<file path="config.mk">
export PLATFORM = ihp-sg13g2
export DESIGN_NAME = unidad_control_multiciclo_flat
export DESIGN_NICKNAME = d
export VERILOG_FILES = /design/src/rtl/ctrl_pkg.sv /design/src/rtl/unidad_control_multiciclo_if.sv /design/src/rtl/control_espera.sv /design/src/rtl/unidad_control_multiciclo.sv /design/src/flat_wrapper.sv
export SDC_FILE = /design/constraint.sdc
export NUM_CORES = 1
export LEC_CHECK = 0
export BUFFER_PORTS_ARGS = -buffer_cell sg13g2_buf_4
export CORE_MARGIN = 22
export CORE_UTILIZATION = 30
export DETAILED_ROUTE_END_ITERATION = 7
export PLACE_DENSITY = 0.47
export SYNTH_ARGS = -nofsm -noshare
export SYNTH_HDL_FRONTEND = slang
export SYNTH_SLANG_ARGS = --single-unit
</file>
<file path="constraint.sdc">
create_clock -name clk -period 1.2 [get_ports clk]
set_input_delay 0.24 -clock clk [delete_from_list [all_inputs] [get_ports clk]]
set_output_delay 0.24 -clock clk [all_outputs]
set_load 0.05 [all_outputs]
</file>
<file path="src/rtl/ctrl_pkg.sv">
// Shared encodings for the multicycle MIPS main control unit: state codes,
// opcodes, ALU class codes, datapath mux selects and trap causes.
package ctrl_pkg;

  typedef enum logic [3:0] {
    FETCH     = 4'd0,
    DECODE    = 4'd1,
    MEM_ADDR  = 4'd2,
    MEM_READ  = 4'd3,
    WB_MEM    = 4'd4,
    MEM_WRITE = 4'd5,
    EXEC_R    = 4'd6,
    WB_R      = 4'd7,
    BRANCH    = 4'd8,
    JUMP      = 4'd9,
    EXEC_ADDI = 4'd10,
    WB_I      = 4'd11,
    TRAP      = 4'd12
  } estado_t;

  // Opcodes understood by the control unit (instr[31:26])
  localparam logic [5:0] OP_TIPO_R = 6'b000000;
  localparam logic [5:0] OP_LW     = 6'b100011;
  localparam logic [5:0] OP_SW     = 6'b101011;
  localparam logic [5:0] OP_BEQ    = 6'b000100;
  localparam logic [5:0] OP_J      = 6'b000010;
  localparam logic [5:0] OP_ADDI   = 6'b001000;

  // ALU class codes, decoded further by the ALU controller
  localparam logic [2:0] UC_TIPO_R = 3'b000;
  localparam logic [2:0] UC_SUMA   = 3'b001;
  localparam logic [2:0] UC_NOP    = 3'b111;

  // ALU operand A select
  localparam logic       FUENTE_A_PC  = 1'b0;
  localparam logic       FUENTE_A_REG = 1'b1;

  // ALU operand B select
  localparam logic [1:0] FUENTE_B_REG    = 2'b00;
  localparam logic [1:0] FUENTE_B_CUATRO = 2'b01;
  localparam logic [1:0] FUENTE_B_INMED  = 2'b10;
  localparam logic [1:0] FUENTE_B_DESPL  = 2'b11;

  // Next-PC source select
  localparam logic [1:0] PC_ALU    = 2'b00;
  localparam logic [1:0] PC_ALUOUT = 2'b01;
  localparam logic [1:0] PC_SALTO  = 2'b10;

  typedef enum logic [1:0] {
    ERR_NINGUNO = 2'b00,
    ERR_OPCODE  = 2'b01,
    ERR_TIMEOUT = 2'b10
  } error_t;

  // States that wait on the memory handshake and are covered by the timeout
  function automatic logic es_espera(input estado_t e);
    return (e == FETCH) || (e == MEM_READ) || (e == MEM_WRITE);
  endfunction

  // True on the last cycle of an instruction
  function automatic logic instr_retira(input estado_t e, input logic listo);
    return (e == WB_MEM) || (e == WB_R) || (e == WB_I) ||
           (e == BRANCH) || (e == JUMP) || ((e == MEM_WRITE) && listo);
  endfunction

endpackage

</file>
<file path="src/rtl/unidad_control_multiciclo_if.sv">
// Control/status bundle between the main control FSM (master) and the
// multicycle datapath plus memory (slave).
interface unidad_control_multiciclo_if #(
  parameter int ANCHO_CONT = 16
);
  logic [5:0]            opcode;
  logic                  mem_listo;
  logic                  iguales;
  logic [2:0]            codigo_UC;
  logic                  alu_fuente_a;
  logic [1:0]            alu_fuente_b;
  logic [1:0]            pc_fuente;
  logic                  pc_escribe;
  logic                  ir_escribe;
  logic                  mem_lee;
  logic                  mem_escribe;
  logic                  i_o_d;
  logic                  reg_escribe;
  logic                  reg_destino;
  logic                  mem_a_reg;
  logic [ANCHO_CONT-1:0] instr_retiradas;
  logic                  error;
  logic [1:0]            codigo_error;
  logic [3:0]            estado;

  modport master (
    input  opcode, mem_listo, iguales,
    output codigo_UC, alu_fuente_a, alu_fuente_b, pc_fuente, pc_escribe,
           ir_escribe, mem_lee, mem_escribe, i_o_d, reg_escribe, reg_destino,
           mem_a_reg, instr_retiradas, error, codigo_error, estado
  );

  modport slave (
    output opcode, mem_listo, iguales,
    input  codigo_UC, alu_fuente_a, alu_fuente_b, pc_fuente, pc_escribe,
           ir_escribe, mem_lee, mem_escribe, i_o_d, reg_escribe, reg_destino,
           mem_a_reg, instr_retiradas, error, codigo_error, estado
  );
endinterface

</file>
<file path="src/rtl/control_espera.sv">
// Memory wait counter: counts cycles spent waiting for mem_listo and flags
// expiry once ESPERA_MAX idle cycles have elapsed in the current wait.
module control_espera #(
  parameter int ESPERA_MAX = 15
) (
  input  logic clk,
  input  logic rst_n,
  input  logic limpiar,
  input  logic incrementar,
  output logic expirado
);
  localparam int ANCHO = $clog2(ESPERA_MAX + 1);

  logic [ANCHO-1:0] cuenta;

  assign expirado = (cuenta == ANCHO'(ESPERA_MAX));

  // Wait counter: clear has priority, saturates at ESPERA_MAX
  always_ff @(posedge clk or negedge rst_n) begin
    // NOTE: non-blocking assignments here so every flop samples pre-edge values.
    if (!rst_n) begin
      cuenta <= '0;
    end else if (limpiar) begin
      cuenta <= '0;
    end else if (incrementar && !expirado) begin
      cuenta <= cuenta + 1'b1;
    end
  end
endmodule

</file>
<file path="src/rtl/unidad_control_multiciclo.sv">
// Main control FSM of the multicycle MIPS datapath: sequences each
// instruction, drives datapath selects/strobes, counts retired instructions
// and traps on illegal opcodes or memory timeouts.
module unidad_control_multiciclo
  import ctrl_pkg::*;
#(
  parameter int ANCHO_CONT = 16,
  parameter int ESPERA_MAX = 15
) (
  input logic                           clk,
  input logic                           rst_n,
  unidad_control_multiciclo_if.master   bus
);

  estado_t               estado_act, estado_sig;
  error_t                causa_trap;
  logic                  espera_limpiar, espera_inc, espera_expirado;
  logic [ANCHO_CONT-1:0] retiradas_q;
  logic                  error_q;
  error_t                codigo_error_q;

  // Any state change starts a fresh wait, so entry to a waiting state sees zero
  assign espera_limpiar = (estado_sig != estado_act);
  assign espera_inc     = es_espera(estado_act) && !bus.mem_listo;

  control_espera #(.ESPERA_MAX(ESPERA_MAX)) u_espera (
    .clk         (clk),
    .rst_n       (rst_n),
    .limpiar     (espera_limpiar),
    .incrementar (espera_inc),
    .expirado    (espera_expirado)
  );

  // State register
  always_ff @(posedge clk or negedge rst_n) begin
    if (!rst_n) estado_act <= FETCH;
    else        estado_act <= estado_sig;
  end

  // Next-state logic; a completed handshake always wins over a timeout
  always_comb begin
    // NOTE: defaults first so every path assigns every output and no latch appears.
    estado_sig = estado_act;
    causa_trap = ERR_NINGUNO;
    case (estado_act)
      FETCH: begin
        if (bus.mem_listo) begin
          estado_sig = DECODE;
        end else if (espera_expirado) begin
          estado_sig = TRAP;
          causa_trap = ERR_TIMEOUT;
        end
      end
      DECODE: begin
        case (bus.opcode)
          OP_TIPO_R:     estado_sig = EXEC_R;
          OP_LW, OP_SW:  estado_sig = MEM_ADDR;
          OP_BEQ:        estado_sig = BRANCH;
          OP_J:          estado_sig = JUMP;
          OP_ADDI:       estado_sig = EXEC_ADDI;
          default: begin
            estado_sig = TRAP;
            causa_trap = ERR_OPCODE;
          end
        endcase
      end
      MEM_ADDR:  estado_sig = (bus.opcode == OP_LW) ? MEM_READ : MEM_WRITE;
      MEM_READ: begin
        if (bus.mem_listo) begin
          estado_sig = WB_MEM;
        end else if (espera_expirado) begin
          estado_sig = TRAP;
          causa_trap = ERR_TIMEOUT;
        end
      end
      MEM_WRITE: begin
        if (bus.mem_listo) begin
          estado_sig = FETCH;
        end else if (espera_expirado) begin
          estado_sig = TRAP;
          causa_trap = ERR_TIMEOUT;
        end
      end
      EXEC_R:    estado_sig = WB_R;
      EXEC_ADDI: estado_sig = WB_I;
      WB_MEM, WB_R, WB_I, BRANCH, JUMP: estado_sig = FETCH;
      TRAP:      estado_sig = TRAP;
      default:   estado_sig = FETCH;
    endcase
  end

  // Sticky trap flag and cause, latched on the transition into TRAP
  always_ff @(posedge clk or negedge rst_n) begin
    if (!rst_n) begin
      error_q        <= 1'b0;
      codigo_error_q <= ERR_NINGUNO;
    end else if (causa_trap != ERR_NINGUNO) begin
      error_q        <= 1'b1;
      codigo_error_q <= causa_trap;
    end
  end

  // Retired-instruction counter, wraps naturally at 2^ANCHO_CONT
  always_ff @(posedge clk or negedge rst_n) begin
    if (!rst_n)                                    retiradas_q <= '0;
    else if (instr_retira(estado_act, bus.mem_listo)) retiradas_q <= retiradas_q + 1'b1;
  end

  assign bus.instr_retiradas = retiradas_q;
  assign bus.error           = error_q;
  assign bus.codigo_error    = codigo_error_q;
  assign bus.estado          = estado_act;

  // Datapath controls: Moore per state, gated quiet while reset is held
  always_comb begin
    bus.codigo_UC    = UC_NOP;
    bus.alu_fuente_a = FUENTE_A_PC;
    bus.alu_fuente_b = FUENTE_B_REG;
    bus.pc_fuente    = PC_ALU;
    bus.pc_escribe   = 1'b0;
    bus.ir_escribe   = 1'b0;
    bus.mem_lee      = 1'b0;
    bus.mem_escribe  = 1'b0;
    bus.i_o_d        = 1'b0;
    bus.reg_escribe  = 1'b0;
    bus.reg_destino  = 1'b0;
    bus.mem_a_reg    = 1'b0;
    if (rst_n) begin
      case (estado_act)
        FETCH: begin
          bus.mem_lee      = 1'b1;
          bus.alu_fuente_b = FUENTE_B_CUATRO;
          bus.codigo_UC    = UC_SUMA;
          bus.ir_escribe   = bus.mem_listo;
          bus.pc_escribe   = bus.mem_listo;
        end
        DECODE: begin
          bus.alu_fuente_b = FUENTE_B_DESPL;
          bus.codigo_UC    = UC_SUMA;
        end
        MEM_ADDR, EXEC_ADDI: begin
          bus.alu_fuente_a = FUENTE_A_REG;
          bus.alu_fuente_b = FUENTE_B_INMED;
          bus.codigo_UC    = UC_SUMA;
        end
        MEM_READ: begin
          bus.mem_lee = 1'b1;
          bus.i_o_d   = 1'b1;
        end
        WB_MEM: begin
          bus.reg_escribe = 1'b1;
          bus.mem_a_reg   = 1'b1;
        end
        MEM_WRITE: begin
          bus.mem_escribe = 1'b1;
          bus.i_o_d       = 1'b1;
        end
        EXEC_R: begin
          bus.alu_fuente_a = FUENTE_A_REG;
          bus.codigo_UC    = UC_TIPO_R;
        end
        WB_R: begin
          bus.reg_escribe = 1'b1;
          bus.reg_destino = 1'b1;
        end
        BRANCH: begin
          bus.alu_fuente_a = FUENTE_A_REG;
          bus.pc_fuente    = PC_ALUOUT;
          bus.pc_escribe   = bus.iguales;
        end
        JUMP: begin
          bus.pc_fuente  = PC_SALTO;
          bus.pc_escribe = 1'b1;
        end
        WB_I:    bus.reg_escribe = 1'b1;
        default: ;
      endcase
    end
  end

endmodule

</file>
<file path="src/flat_wrapper.sv">
// flat-port wrapper written by rule: the top's interface ports become plain ports
module unidad_control_multiciclo_flat import ctrl_pkg::*;
#(
  parameter int ANCHO_CONT = 16,
  parameter int ESPERA_MAX = 15
)
  (clk, rst_n, bus_opcode, bus_mem_listo, bus_iguales, bus_codigo_UC, bus_alu_fuente_a, bus_alu_fuente_b, bus_pc_fuente, bus_pc_escribe, bus_ir_escribe, bus_mem_lee, bus_mem_escribe, bus_i_o_d, bus_reg_escribe, bus_reg_destino, bus_mem_a_reg, bus_instr_retiradas, bus_error, bus_codigo_error, bus_estado);
  unidad_control_multiciclo_if #(.ANCHO_CONT(ANCHO_CONT)) bus_i ();
  input logic clk;
  input logic rst_n;
  input wire logic [$bits(bus_i.opcode)-1:0] bus_opcode;
  input wire logic [$bits(bus_i.mem_listo)-1:0] bus_mem_listo;
  input wire logic [$bits(bus_i.iguales)-1:0] bus_iguales;
  output wire logic [$bits(bus_i.codigo_UC)-1:0] bus_codigo_UC;
  output wire logic [$bits(bus_i.alu_fuente_a)-1:0] bus_alu_fuente_a;
  output wire logic [$bits(bus_i.alu_fuente_b)-1:0] bus_alu_fuente_b;
  output wire logic [$bits(bus_i.pc_fuente)-1:0] bus_pc_fuente;
  output wire logic [$bits(bus_i.pc_escribe)-1:0] bus_pc_escribe;
  output wire logic [$bits(bus_i.ir_escribe)-1:0] bus_ir_escribe;
  output wire logic [$bits(bus_i.mem_lee)-1:0] bus_mem_lee;
  output wire logic [$bits(bus_i.mem_escribe)-1:0] bus_mem_escribe;
  output wire logic [$bits(bus_i.i_o_d)-1:0] bus_i_o_d;
  output wire logic [$bits(bus_i.reg_escribe)-1:0] bus_reg_escribe;
  output wire logic [$bits(bus_i.reg_destino)-1:0] bus_reg_destino;
  output wire logic [$bits(bus_i.mem_a_reg)-1:0] bus_mem_a_reg;
  output wire logic [$bits(bus_i.instr_retiradas)-1:0] bus_instr_retiradas;
  output wire logic [$bits(bus_i.error)-1:0] bus_error;
  output wire logic [$bits(bus_i.codigo_error)-1:0] bus_codigo_error;
  output wire logic [$bits(bus_i.estado)-1:0] bus_estado;
  assign bus_i.opcode = bus_opcode;
  assign bus_i.mem_listo = bus_mem_listo;
  assign bus_i.iguales = bus_iguales;
  assign bus_codigo_UC = bus_i.codigo_UC;
  assign bus_alu_fuente_a = bus_i.alu_fuente_a;
  assign bus_alu_fuente_b = bus_i.alu_fuente_b;
  assign bus_pc_fuente = bus_i.pc_fuente;
  assign bus_pc_escribe = bus_i.pc_escribe;
  assign bus_ir_escribe = bus_i.ir_escribe;
  assign bus_mem_lee = bus_i.mem_lee;
  assign bus_mem_escribe = bus_i.mem_escribe;
  assign bus_i_o_d = bus_i.i_o_d;
  assign bus_reg_escribe = bus_i.reg_escribe;
  assign bus_reg_destino = bus_i.reg_destino;
  assign bus_mem_a_reg = bus_i.mem_a_reg;
  assign bus_instr_retiradas = bus_i.instr_retiradas;
  assign bus_error = bus_i.error;
  assign bus_codigo_error = bus_i.codigo_error;
  assign bus_estado = bus_i.estado;
  unidad_control_multiciclo #(.ANCHO_CONT(ANCHO_CONT), .ESPERA_MAX(ESPERA_MAX)) u_core (.clk(clk), .rst_n(rst_n), .bus(bus_i));
endmodule
</file>
# Yosys cells after proc, flatten, opt, wreduce, memory -nomap -nowiden
# Index checks and enable logic that the tools add are counted.
totals:
  register_bits: 27
  latchBits: 0
  ram_bits: 0
  rom_bits: 0
  input_bits: 10
  out_inout_bits: 39
  wordCells: 88
  mem_count: 0
op_classes:
  n_addsub: 2
  n_mul: 0
  div: 0
  n_lt_le_gt_ge: 0
  eq_ne: 19
  n_shift: 0
  n_mux: 37
  n_bitwise: 0
  n_reduce_logical: 25
ops:
  columns: ["op", "count"]
  rows:
  - ["one-hot mux 4 bit (8 select lines)", 1]
  - ["equality test 4 bit (second input constant)", 6]
  - ["two-way mux 4 bit", 6]
  - ["one-hot mux 4 bit (5 select lines)", 1]
  - ["two-way mux 1 bit", 18]
  - ["adder 16 x 1 -> 16 bit (second input constant)", 1]
  - ["equality test 4 x 3 -> 1 bit (second input constant)", 4]
  - ["equality test 6 bit (second input constant)", 2]
  - ["equality test 4 x 2 -> 1 bit (second input constant)", 2]
  - ["two-way mux 2 bit", 4]
  - ["one-hot mux 2 bit (2 select lines)", 2]
  - ["OR reduction 2 bit", 4]
  - ["OR reduction 4 bit", 2]
  - ["logical OR 1 bit", 7]
  - ["equality test 6 x 2 -> 1 bit (second input constant)", 1]
  - ["equality test 6 x 3 -> 1 bit (second input constant)", 1]
  - ["equality test 6 x 4 -> 1 bit (second input constant)", 1]
  - ["logical NOT 6 bit", 1]
  - ["two-way mux 3 bit", 2]
  - ["one-hot mux 2 bit (3 select lines)", 1]
  - ["one-hot mux 3 bit (2 select lines)", 1]
  - ["OR reduction 3 bit", 2]
  - ["OR reduction 6 bit", 1]
  - ["adder 4 x 1 -> 4 bit (second input constant)", 1]
  - ["other kinds (7)", 11]

# Depth between registers and ports, before layout
# Gate-level depths: netlist of run 1.
depth:
  ltp_word: 7
  depth_mapped: 8

# Cells and area by module
# A second synthesis of run 1 with hierarchy kept.
hier_totals:
  cells_unflattened: 198
  hier_area_um2: 3077.1
by_module_without_submodules:
  columns: ["mod", "n_inst", "cells_each", "area_per_inst_um2", "seq_area_each_um2"]
  rows:
  - ["unidad_control_multiciclo", 1, 177, 2719.7, 1126.7]
  - ["control_espera", 1, 21, 357.4, 196.0]

# Least setup slack after synthesis of run 1
# Ideal clock, no wire load.
synth_timing:
  kind: "reg-to-output"
  from: "register u_core.estado_act[1] (netlist: u_core.bus.estado[1])"
  to: "output bus_codigo_UC[2]"
  arrival_ns: 1.398
  required_ns: 0.960
  slack_ns: -0.438
  stages_incl_launch_ff: 7
  cell_sequence: "dfrbpq_1 -> buf_8 -> inv_1 -> nand2_1 -> a21oi_1 -> o21ai_1 -> buf_1"
synth_via:
  elab_chain_cells: 4
  elab_cells_between_ends: 8
  classes_between: "eq/ne: 4; mux: 2; reduce/logical: 2"
synth_rtl:
  columns: ["item", "line", "text"]
  rows:
  - ["start, declared", "unidad_control_multiciclo.sv:15", "estado_t estado_act, estado_sig;"]
  - ["start signal, assigned", "unidad_control_multiciclo.sv:37", "else estado_act <= estado_sig;"]
  - ["equality test 4 x 2 -> 1 bit, or another cell as far along", "unidad_control_multiciclo.sv:129", "case (estado_act)"]
  - ["OR reduction 4 bit (no source line)", null, null]
  - ["one-hot mux 3 bit (2 select lines) *", "unidad_control_multiciclo.sv:129", null]
  - ["two-way mux 3 bit *", "unidad_control_multiciclo.sv:128", "if (rst_n) begin"]
  - ["end, declared", "flat_wrapper.sv:14", "output wire logic [$bits(bus_i.codigo_UC)-1:0] bus_codigo_UC;"]
# Mark *: on every way between the ends. The rest lies on a longest branch, timed or not.

# Worst setup path in the final report of run 1
layout_timing:
  from: "register u_core.estado_act[2] (netlist: u_core.bus.estado[2])"
  to: "output bus_i_o_d"
layout_via:
  elab_chain_cells: 4
  elab_cells_between_ends: 5
  classes_between: "eq/ne: 2; mux: 2; reduce/logical: 1"
layout_rtl:
  columns: ["item", "line", "text"]
  rows:
  - ["equality test 4 x 3 -> 1 bit / equality test 4 x 2 -> 1 bit (equally long branches)", "unidad_control_multiciclo.sv:129", null]
  - ["OR reduction 2 bit (no source line) *", null, null]
  - ["two-way mux 1 bit *", "unidad_control_multiciclo.sv:129", null]
  - ["two-way mux 1 bit *", "unidad_control_multiciclo.sv:128", null]
  - ["end, declared", "flat_wrapper.sv:22", "output wire logic [$bits(bus_i.i_o_d)-1:0] bus_i_o_d;"]
# Marked as above.

==> results of run 1 <==
synth_stat cells (all sizes together), types with 4 or more instances:
master and number:
o21ai 18, a22oi 5, nor3 15, nor2 21
xnor2 10, buf 13, nand2 16, nand3b 4
inv 16, nand2b 7, a21o 5, nor4 5
nand3 6, a21oi 12, xor2 12, dfrbpq 27
and2 5, nand4 6, or2 9
metal layers:
metal | up-vias | global-route usage
Metal5 | - | 0
Metal4 | 0 | 0
Metal3 | 14 | 0.0751
Metal2 | 824 | 0.122
Metal1 | 1017 | -
registers in the layout (all words and copies together) (netlist names):
| register | cells |
|---|---|
| u_core.bus.error | 1 |
| u_core.u_espera.cuenta | 4 |
| u_core.bus.instr_retiradas | 16 |
| u_core.bus.codigo_error | 2 |
| u_core.bus.estado | 4 |
worst max-delay path by stage:
stage,cells past startpoint,slack (ns),endpoint
after floorplan,6,-0.24,bus_codigo_UC[2]
after global placement,6,0.05,u_core.u_espera.cuenta[1]
after detailed placement,6,0.03,u_core.u_espera.cuenta[1]
after CTS,5,-0.02,bus_i_o_d
after global routing,5,-0.07,bus_reg_escribe
final,5,-0.008,bus_i_o_d
through the flow:
| stage | util | cell area (sq um) | TNS (ns) | power [mW] | setup slack [ns] |
|---|---|---|---|---|---|
| after floorplan | - | 3400 | -0.369 | 2.89 | -0.243 |
| after global placement | 0.395 | 4230 | 0 | 3.55 | 0.0473 |
| after detailed placement | 0.395 | 4230 | 0 | 3.53 | 0.0309 |
| after CTS | 0.421 | 4510 | -0.0400 | 4.02 | -0.0177 |
| after global routing | 0.454 | 4870 | -0.889 | 4.48 | -0.0690 |
| final | 0.454 | 4870 | -0.00758 | 4.25 | -0.00758 |
placed cells by master, fill, tap and decap left out, drive strengths merged, types with 4 or more instances in the layout:
cell type and instances:
xnor2 10, xor2 12, nor4 5, nor3 15
o21ai 18, and2 5, nand3 6, nor2 21
dfrbpq 27, inv 17, nand4 6, nand2 16
buf 125, a21oi 12, nand2b 7, a21o 5
nand3b 4, or2 9, a22oi 5
repair_timing:
item,CTS,global route
setup buffers,17,18
pin swaps,2,24
gates resized for setup,12,39
endpoints found under the setup margin,15,39
power groups by stage:
stage	clock [mW]	combinational, mW	sequential (mW)
5_1_grt	0.405	2.43	1.64
4_1_cts	0.377	2.02	1.62
3_5_place_dp	0	1.88	1.65
6_report	0.355	2.27	1.62
2_1_floorplan	0	1.03	1.86
3_3_place_gp	0	1.89	1.65
final cells by class:
| class | count | area (sq um) | area share |
|---|---|---|---|
| Clock buffer | 6 | 79.8 | 0.0164 |
| Clock inverter | 1 | 5.44 | 0.00112 |
| Inverter | 16 | 105 | 0.0216 |
| Multi-Input combinational cell | 169 | 1920 | 0.394 |
| Sequential cell | 27 | 1330 | 0.273 |
| Timing Repair Buffer | 119 | 1430 | 0.294 |
worst max-delay path, stage by stage (launching register included):
cell,delay (ns)
sg13g2_dfrbpq_2,0.25
sg13g2_buf_2,0.11
sg13g2_xor2_1,0.12
sg13g2_nand2b_1,0.11
sg13g2_nor2_2,0.09
sg13g2_buf_8,0.10
logic make-up (layout without fill, tap and decap cells):
kind of cell / count (synthesis) / count (layout)
compound gates: 42 / 42
xor+xnor: 22 / 22
buf+inv: 29 / 142
flops: 27 / 27
mux: 3 / 3
simple gates: 102 / 102
==> impl_metrics.sql, run 1 <==
INSERT INTO impl_metrics (metric_group, metric, value, unit) VALUES
('power_and_ir_drop', 'worst_ir_drop_vdd', '18.1', 'mV'),
('global_routing', 'total_overflow_reported_by_the_global_router', '0', ''),
('route', 'drt_iter0_markers', '93', ''),
('place', 'dp.final_hpwl', '6140', 'um'),
('timing', 'finalSetupViolations', '1', ''),
('timing', 'rsz0062_at_grt', 'true', ''),
('synthesis', 'synth-seq-area-share', '0.396', ''),
('floorplan', 'std_cell_rows', '27', ''),
('route', 'detail_route.drc_violations', '0', ''),
('synthesis', 'ys_top_cells_by_area', 'sg13g2_dfrbpq_1 40%, sg13g2_xor2_1 5.2%, sg13g2_o21ai_1 4.9%', ''),
('synthesis', 'synth_flop_cell', 'sg13g2_dfrbpq_1', ''),
('synthesis', 'synthesis.nets', '235', ''),
('synthesis', 'syn-mean-instance-area', '14.9', 'sq um'),
('synthesis', 'synth_comb_area_leader', 'simple AND/OR/NAND/NOR gates', ''),
('synthesis', 'synthDominantAreaCellType', 'sg13g2_dfrbpq_1', ''),
('timing', 'final_period_minus_worst_setup_slack', '1.21', 'ns'),
('synthesis', 'yosysWarningCount', '1', ''),
('hold_path', 'min-delay-path-class', 'input port to asynchronous set/reset pin', ''),
('place', 'dp.cells', '297', ''),
('clock_network', 'hold_buffers', '0', ''),
('setup_path', 'r2r_setup_slack', '0.03', 'ns'),
('clock_network', 'cts-root-buf', 'sg13g2_buf_4', ''),
('route', 'detail-route-antenna-nets', '0', ''),
('power_and_ir_drop', 'p_int', '2.66', 'mW'),
('synthesis', 'netlist.area_leader.share', '0.396', ''),
('route', 'dr.max_layer_used', 'Metal4', ''),
('clock_network', 'tritoncts.num_buffers', '5', ''),
('timing', 'worst_hold_margin', '0.250', 'ns'),
('synthesis', 'synth_compound_area_frac', '0.125', ''),
('place', 'buffer_ports.inserted', '48', ''),
('layout', 'final_nets', '348', ''),
('route', 'totalWireLength', '7930', 'um'),
('setup_path', 'timing.critical_path.from', 'u_core.bus.estado[2]', ''),
('global_routing', 'pin_count_of_the_biggest_net_entering_global_routing', '9', ''),
('synthesis', 'syn_area', '3340', 'sq um'),
('synthesis', 'synth-simple-area-share', '0.287', ''),
('clock_network', 'clk-insertion-delay-late', '0.19', 'ns'),
('power_and_ir_drop', 'netSwitchingPower', '1.59', 'mW'),
('outcome', 'failing_checks', 'setup timing', ''),
('timing', 'timing_max_transition_violations_final', '0', ''),
('synthesis', 'postSynthRegisterBits', '27', ''),
('floorplan', 'area_of_the_die', '22400', 'sq um'),
('route', 'routedLengthmetal2', '4560', 'um'),
('timing', 'layout_worst_path_cycle_share', '1.01', ''),
('flow_run', 'max_cap_viol_count', '0', ''),
('clock_network', 'clk_path_buf_depth', '2', ''),
('timing', 'timing.final.ws_setup', '-0.00758', 'ns'),
('setup_path', 'worstPathRequired', '0.96', 'ns'),
('floorplan', 'nWellTaps', '0', ''),
('outcome', 'run_status', 'finished with violations', ''),
('route', 'dr.pass1.iters', '4', ''),
('floorplan', 'i_o_pins', '49', ''),
('global_routing', 'antenna_violations_before_repair', '0', ''),
('setup_path', 'critical_path_class', 'flip-flop to primary output', ''),
('layout', 'insertedDiodeCount', '0', ''),
('layout', 'layout-drive-gt1-share', '0.346', ''),
('place', 'gpl_congestion', '0.473', ''),
('floorplan', 'core_region_area', '10700', 'sq um'),
('power_and_ir_drop', 'pwr-share-comb', '0.535', ''),
('global_routing', 'first_global_vias', '1905', ''),
('synthesis', 'ys_types', '34', ''),
('clock_network', 'clk_pin_slew', '0.05', 'ns'),
('route', 'wl_metal4', '82', 'um'),
('synthesis', 'synth.area.mux_share', '0.0222', ''),
('global_routing', 'grt_first_pass_wirelength', '12100', 'um'),
('timing', 'maximum_achievable_frequency', '828', 'MHz'),
('floorplan', 'floorplan.die.width', '150', 'um'),
('clock_network', 'tritoncts', 'built', ''),
('synthesis', 'netlist_instances', '225', ''),
('synthesis', 'synth-xor-area-share', '0.0955', ''),
('setup_path', 'critPathCaptureType', 'primary output', '');
(Power assumes the default switching activity.)
==> run 2: changes to the inputs <==
- BUFFER_PORTS_ARGS: -buffer_cell sg13g2_buf_4 -> unset
- DONT_BUFFER_PORTS: unset -> 1
- PLACE_DENSITY: 0.47 -> 0.42
==> run 2 against run 1 <==
The flow still finishes with violations (setup timing). Sequential power fell by 3%. Global-route usage fell by 0.21 points. Register-to-register slack barely moved. Non-clock buffer count fell by 42. Sequential share of layout area rose by 2.4 points. Clock-buffer cell count rose by 1. Clock skew barely moved.
==> impl_metrics.sql, run 2 (same netlist as run 1, synthesis figures left out) <==
INSERT INTO impl_metrics (metric_group, metric, value, unit) VALUES
('layout', 'flip_flop_and_latch_area', '1330', 'sq um'),
('timing', 'rsz0062_at_grt', 'true', ''),
('layout', 'final_nets', '306', ''),
('place', 'dp.final_hpwl', '5820', 'um'),
('timing', 'finalSetupViolations', '1', ''),
('timing', 'report.final.hold_viol_count', '0', ''),
('setup_path', 'type_of_origin_of_the_critical_path', 'flip-flop', ''),
('clock_network', 'tritoncts', 'built', ''),
('place', 'detailedPlace.worstSlack', '0.0513', 'ns'),
('layout', 'mostFrequentLayoutCells', '43 x sg13g2_buf_1, 23 x sg13g2_buf_8, 23 x sg13g2_dfrbpq_1, 18 x sg13g2_o21ai_1, 14 x sg13g2_inv_1', ''),
('global_routing', 'grtUsagemetal2', '0.116', ''),
('clock_network', 'clk_path_buf_depth', '2', ''),
('route', 'routed-via-count', '1704', ''),
('route', 'drt_iter0_markers', '67', ''),
('route', 'totalWireLength', '7520', 'um'),
('route', 'detail-route-antenna-nets', '0', ''),
('route', 'viasPerCell', '5.74', ''),
('timing', 'layout_worst_path_cycle_share', '1.01', ''),
('hold_path', 'min-delay-path-class', 'input port to asynchronous set/reset pin', ''),
('place', 'buffer_ports.inserted', '0', ''),
('layout', 'areaGrowthSynthToFinish', '33.7', '%'),
('setup_path', 'crit_slowest_cell', 'sg13g2_dfrbpq_2', ''),
('setup_path', 'slowest_delay', '0.20', 'ns'),
('timing', 'max-slew-margin-rel', '0.892', ''),
('outcome', 'run_status', 'finished with violations', ''),
('clock_network', 'clk-insertion-delay-late', '0.19', 'ns'),
('global_routing', 'pin_count_of_the_biggest_net_entering_global_routing', '33', ''),
('timing', 'timing_max_transition_violations_final', '0', ''),
('global_routing', 'global_route.usage.metal3', '0.0727', ''),
('power_and_ir_drop', 'worst_ir_drop_vdd', '8.89', 'mV'),
('setup_path', 'worst-path-max-fanout', '8', ''),
('clock_network', 'clock_tree.htree_level_count', '2', ''),
('place', 'gpl_congestion', '0.478', ''),
('floorplan', 'i_o_pins', '49', ''),
('timing', 'maximum_achievable_frequency', '824', 'MHz'),
('global_routing', 'gr-max-usage-layer', 'Metal2', ''),
('setup_path', 'r2r_setup_slack', '0.04', 'ns'),
('global_routing', 'grt_first_pass_wirelength', '11500', 'um'),
('layout', 'layout-drive-gt1-share', '0.303', ''),
('setup_path', 'crit_chain', 'buf_4 -> xor2_1 -> nand2b_1 -> nor2_2 -> buf_8', ''),
('layout', 'largest_reg_flops', '16', ''),
('route', 'drt-wirelength-per-cell', '25.3', 'um'),
('setup_path', 'critPathCaptureType', 'primary output', ''),
('setup_path', 'critical_path_class', 'flip-flop to primary output', ''),
('setup_path', 'r2r-start', 'u_core.bus.estado[1]', ''),
('layout', 'number_of_fill_cells', '698', ''),
('clock_network', 'clk_pin_slew', '0.05', 'ns'),
('flow_run', 'max_cap_viol_count', '0', ''),
('route', 'dr.pass1.iters', '4', ''),
('clock_network', 'cts_num_sinks', '27', ''),
('layout', 'final_common_cell', 'sg13g2_buf_1', ''),
('power_and_ir_drop', 'standby_leakage_power', '415', 'nW'),
('outcome', 'failing_checks', 'setup timing', ''),
('floorplan', 'chipHeight', '150', 'um'),
('floorplan', 'nWellTaps', '0', ''),
('global_routing', 'globalRoutemetal4Util', '0', ''),
('global_routing', 'grt_util_all_layers', '0.0458', ''),
('clock_network', 'cts-root-buf', 'sg13g2_buf_4', ''),
('floorplan', 'initial_core_utilization', '0.312', ''),
('floorplan', 'std_cell_rows', '27', ''),
('timing', 'timing.clock.skew', '0.00264', 'ns'),
('power_and_ir_drop', 'power-per-cell-area', '923', 'nW/um^2'),
('layout', 'multi_input_area', '1960', 'sq um'),
('setup_path', 'critPathTopFamily', 'buffers and inverters', ''),
('timing', 'final_period_minus_worst_setup_slack', '1.21', 'ns'),
('timing', 'worst_max_slew_pin_slew', '0.271', 'ns'),
('setup_path', 'path_buf_inv', '2', ''),
('global_routing', 'total_overflow_reported_by_the_global_router', '0', ''),
('setup_path', 'r2r_end', 'u_core.u_espera.cuenta[3]', ''),
('setup_path', 'crit_arrival', '0.97', 'ns'),
('timing', 'worst_hold_margin', '0.147', 'ns'),
('route', 'detail_route.drc_violations', '0', ''),
('global_routing', 'first_global_vias', '1764', ''),
('layout', 'insertedDiodeCount', '0', ''),
('floorplan', 'area_of_the_die', '22400', 'sq um'),
('setup_path', 'worstPathRequired', '0.96', 'ns'),
('clock_network', 'tritoncts.num_buffers', '5', ''),
('global_routing', 'antenna_violations_before_repair', '0', ''),
('setup_path', 'timing.critical_path.from', 'u_core.bus.estado[1]', ''),
('floorplan', 'core_region_area', '10700', 'sq um'),
('timing', 'timing.final.ws_setup', '-0.0130', 'ns'),
('timing', 'fin_setup_tns', '-0.0130', 'ns'),
('setup_path', 'reg2regPathDepth', '7', ''),
('floorplan', 'floorplan.die.width', '150', 'um'),
('timing', 'drv_fanout', '0', '');
run 2: cell types whose count changed in the layout (fill, tap and decap cells not counted), moves of 2 or more:
cell / delta
sg13g2_buf_4: -37
sg13g2_buf_2: -8
sg13g2_buf_8: +8
sg13g2_nor2_1: -5
sg13g2_nor2_2: +5
sg13g2_buf_1: -4
sg13g2_nor4_1: -2
sg13g2_nor4_2: +2
run 2: worst register-to-register path: cells and delay by family, from the launching register on:
family / cells / stage delay [ns]
AO/OA/AOI/OAI: 2 / 0.21
buffers and inverters: 2 / 0.19
flip-flops: 1 / 0.20
AND/OR/NAND/NOR: 3 / 0.44
run 2: worst max-delay path by stage:
stage,end,slack (ns),depth (start not counted)
after CTS,bus_i_o_d,-0.02,5
after floorplan,bus_codigo_UC[2],-0.24,6
final,bus_i_o_d,-0.01,5
after global placement,u_core.u_espera.cuenta[2],0.07,5
after global routing,bus_alu_fuente_b[1],-0.08,6
after detailed placement,u_core.u_espera.cuenta[2],0.05,6
run 2: power by group:
| group | switching (mW) | total, mW | internal [mW] |
|---|---|---|---|
| Sequential | 0.102 | 1.57 | 1.47 |
| Clock | 0.191 | 0.367 | 0.175 |
| Combinational | 1.27 | 2.19 | 0.923 |
run 2: metrics by stage:
stage | cell area [sq um] | cells | total power [mW] | utilization
floorplan | 3400 | 225 | 2.89 | -
global placement | 3910 | 269 | 3.42 | 0.364
CTS | 4230 | 289 | 3.96 | 0.394
global route | 4470 | 297 | 4.35 | 0.417
finish | 4470 | 297 | 4.13 | 0.417
detailed placement | 3910 | 269 | 3.41 | 0.364
run 2: cell type report:
class                   instances  share of cell area
multi-input cells             169               0.439
flip-flops and latches         27               0.297
repair buffers                 77               0.218
inverters                      16              0.0256
clock buffers                   7              0.0195
clock inverters                 1             0.00122
run 2: repair_timing:
item / in CTS / in global routing
endpoints found under the setup margin: 13 / 34
setup buffers: 13 / 8
gates resized for setup: 22 / 32
pin swaps: 8 / 13
hold buffers: 0 / 0
run 2: layer usage:
layer   wire [um]  vias up  share of wire
Metal5          0        -              0
Metal4         95        0          0.013
Metal3       3140       18           0.42
Metal2       4290      748           0.57
Metal1          -      938              -
==> run 3: changes to the inputs <==
- CORE_UTILIZATION: 30 -> 40
- PLACE_DENSITY: 0.42 -> 0.53
==> run 3 against run 2 <==
The flow now finishes without violations. Sequential cell count is the same. First-iteration DRC count grew 10%. Combinational power shrank 9.1%. Clock skew grew 0.0041 ns. Worst hold slack lost 0.0029 ns. Largest cell class unchanged. Wire length shrank 4.7%. Utilization grew 10 points. Worst setup slack gained 0.027 ns. Register-to-register slack lost 0.02 ns. Clock power is essentially flat. Critical endpoint is now bus_codigo_UC[2].
==> impl_metrics.sql, run 3 (same netlist as run 1, synthesis figures left out) <==
INSERT INTO impl_metrics (metric_group, metric, value, unit) VALUES
('outcome', 'run_status', 'completed', ''),
('route', 'dr.pass1.iters', '4', ''),
('route', 'routed-via-count', '1705', ''),
('place', 'buffer_ports.inserted', '0', ''),
('place', 'dp.cells', '267', ''),
('setup_path', 'type_of_origin_of_the_critical_path', 'flip-flop', ''),
('floorplan', 'i_o_pins', '49', ''),
('clock_network', 'cts_num_sinks', '27', ''),
('clock_network', 'tritoncts', 'built', ''),
('layout', 'largest_reg_flops', '16', ''),
('layout', 'postLayoutCoreUtil', '0.518', ''),
('route', 'detail_route.drc_violations', '0', ''),
('clock_network', 'clock_tree.htree_level_count', '2', ''),
('timing', 'report.final.hold_viol_count', '0', ''),
('layout', 'final_cells', '292', ''),
('timing', 'timing_max_transition_violations_final', '0', ''),
('layout', 'number_of_fill_cells', '480', ''),
('floorplan', 'floorplan.die.width', '135', 'um'),
('layout', 'multi_input_area', '1920', 'sq um'),
('clock_network', 'clk_pin_slew', '0.05', 'ns'),
('setup_path', 'critical_path_class', 'flip-flop to primary output', ''),
('layout', 'final_common_cell', 'sg13g2_buf_1', ''),
('floorplan', 'core_region_area', '8270', 'sq um'),
('setup_path', 'crit_arrival', '0.95', 'ns'),
('timing', 'final_period_minus_worst_setup_slack', '1.19', 'ns'),
('setup_path', 'worstPathRequired', '0.96', 'ns'),
('clock_network', 'cts-root-buf', 'sg13g2_buf_4', ''),
('route', 'drt-wirelength-per-cell', '24.5', 'um'),
('layout', 'final_nets', '301', ''),
('power_and_ir_drop', 'worst_ir_drop_vdd', '5.39', 'mV'),
('global_routing', 'grt_first_pass_wirelength', '11000', 'um'),
('power_and_ir_drop', 'swShare', '0.383', ''),
('setup_path', 'reg2regPathDepth', '7', ''),
('layout', 'layout-drive-gt1-share', '0.260', ''),
('layout', 'insertedDiodeCount', '0', ''),
('setup_path', 'worst-path-max-fanout', '6', ''),
('layout', 'postLayoutCellArea', '4290', 'sq um'),
('timing', 'finalSetupViolations', '0', ''),
('route', 'wl_metal4', '138', 'um'),
('setup_path', 'critPathCaptureType', 'primary output', ''),
('setup_path', 'r2r-start', 'u_core.bus.estado[1]', ''),
('timing', 'max-slew-margin-rel', '0.888', ''),
('clock_network', 'clk_path_buf_depth', '2', ''),
('place', 'dp.final_hpwl', '5570', 'um'),
('flow_run', 'max_cap_viol_count', '0', ''),
('setup_path', 'crit_chain', 'buf_2 -> inv_8 -> nand2_2 -> a21oi_2 -> o21ai_1 -> buf_8', ''),
('floorplan', 'std_cell_rows', '24', ''),
('timing', 'worst_max_slew_pin_slew', '0.281', 'ns'),
('global_routing', 'total_overflow_reported_by_the_global_router', '0', ''),
('global_routing', 'first_global_vias', '1757', ''),
('timing', 'rsz0062_at_grt', 'true', ''),
('power_and_ir_drop', 'p_int', '2.43', 'mW'),
('place', 'place_area', '3880', 'sq um'),
('setup_path', 'crit_slowest_cell', 'sg13g2_dfrbpq_2', ''),
('route', 'detail-route-antenna-nets', '0', ''),
('timing', 'layout_worst_path_cycle_share', '0.988', ''),
('layout', 'areaGrowthSynthToFinish', '28.3', '%'),
('clock_network', 'clk-insertion-delay-late', '0.20', 'ns'),
('power_and_ir_drop', 'share_seq_of_total_power', '0.400', ''),
('clock_network', 'tritoncts.num_buffers', '5', ''),
('global_routing', 'antenna_violations_before_repair', '0', ''),
('route', 'drt_iter0_markers', '74', ''),
('setup_path', 'r2r_setup_slack', '0.02', 'ns'),
('setup_path', 'slowest_delay', '0.21', 'ns'),
('power_and_ir_drop', 'pwr-share-comb', '0.506', ''),
('setup_path', 'r2r_end', 'u_core.u_espera.cuenta[3]', ''),
('route', 'routedLengthmetal2', '4040', 'um'),
('floorplan', 'nWellTaps', '0', ''),
('floorplan', 'area_of_the_die', '18300', 'sq um'),
('floorplan', 'initial_core_utilization', '0.404', ''),
('clock_network', 'hold_buffers', '0', ''),
('place', 'gpl_congestion', '0.493', ''),
('global_routing', 'grt_util_all_layers', '0.0534', ''),
('power_and_ir_drop', 'p_total', '3.94', 'mW'),
('power_and_ir_drop', 'netSwitchingPower', '1.51', 'mW'),
('route', 'totalWireLength', '7160', 'um'),
('power_and_ir_drop', 'clkPwrFrac', '0.094', ''),
('power_and_ir_drop', 'standby_leakage_power', '276', 'nW'),
('layout', 'flip_flop_and_latch_area', '1330', 'sq um'),
('global_routing', 'pin_count_of_the_biggest_net_entering_global_routing', '33', ''),
('hold_path', 'min-delay-path-class', 'input port to asynchronous set/reset pin', ''),
('route', 'viasPerCell', '5.84', ''),
('floorplan', 'chipHeight', '135', 'um'),
('layout', 'mostFrequentLayoutCells', '48 x sg13g2_buf_1, 23 x sg13g2_dfrbpq_1, 18 x sg13g2_o21ai_1, 17 x sg13g2_buf_8, 13 x sg13g2_inv_1', ''),
('route', 'wl_metal3', '2990', 'um'),
('power_and_ir_drop', 'power-per-cell-area', '919', 'nW/um^2'),
('timing', 'drv_fanout', '0', ''),
('timing', 'maximum_achievable_frequency', '843', 'MHz'),
('timing', 'timing.clock.skew', '0.00675', 'ns');
run 3: power groups by stage:
stage,clock [mW],sequential [mW],combinational [mW]
floorplan,0,1.86,1.03
global placement,0,1.60,1.77
detailed placement,0,1.61,1.76
CTS,0.385,1.58,1.87
global route,0.407,1.59,2.14
finish,0.369,1.58,1.99
run 3: repair_timing:
item / 4_1_cts / 5_1_grt
endpoints found under the setup margin: 15 / 27
resized for setup: 14 / 24
setup buffers: 12 / 6
pin swaps: 2 / 8
endpoints found under the hold margin: 0 / 0
run 3: how the worst max path moves through the flow:
stage | startpoint | endpoint | slack (ns)
6_report | u_core.bus.estado[1] | bus_codigo_UC[2] | 0.01
3_3_place_gp | u_core.u_espera.cuenta[1] | u_core.u_espera.cuenta[2] | 0.1
4_1_cts | u_core.bus.estado[1] | bus_codigo_UC[2] | 0.001
3_5_place_dp | u_core.bus.estado[1] | u_core.u_espera.cuenta[1] | 0.09
5_1_grt | u_core.bus.estado[1] | bus_i_o_d | -0.06
2_1_floorplan | u_core.bus.estado[1] | bus_codigo_UC[2] | -0.24
run 3: area by class of cell:
class / instances / share of cell area
repair buffers: 72 / 0.195
clock inverters: 1 / 0.00127
clock buffers: 7 / 0.0203
multi-input cells: 169 / 0.448
flip-flops and latches: 27 / 0.310
inverters: 16 / 0.0254
run 3: critical path, delay by kind of cell, from the launching register on:
| family | cells | cell delay (ns) |
|---|---|---|
| DFF | 1 | 0.21 |
| buffers and inverters | 3 | 0.32 |
| AOI/OAI and AO/OA | 2 | 0.18 |
| and+or+nand+nor | 1 | 0.03 |
run 3: per-stage QoR:
step	hold slack (ns)	setup TNS (ns)	setup slack [ns]
2_1_floorplan	0.333	-0.369	-0.243
3_3_place_gp	0.294	0	0.0983
3_5_place_dp	0.293	0	0.0856
4_1_cts	0.160	0	0.00117
5_1_grt	0.156	-0.473	-0.0572
6_report	0.144	0	0.0138
run 3: routing by layer:
layer	global-route usage	vias to the layer above	part of all wire
Metal3	0.0826	30	0.42
Metal4	0	0	0.019
Metal5	0	-	0
Metal1	-	927	-
Metal2	0.138	748	0.56
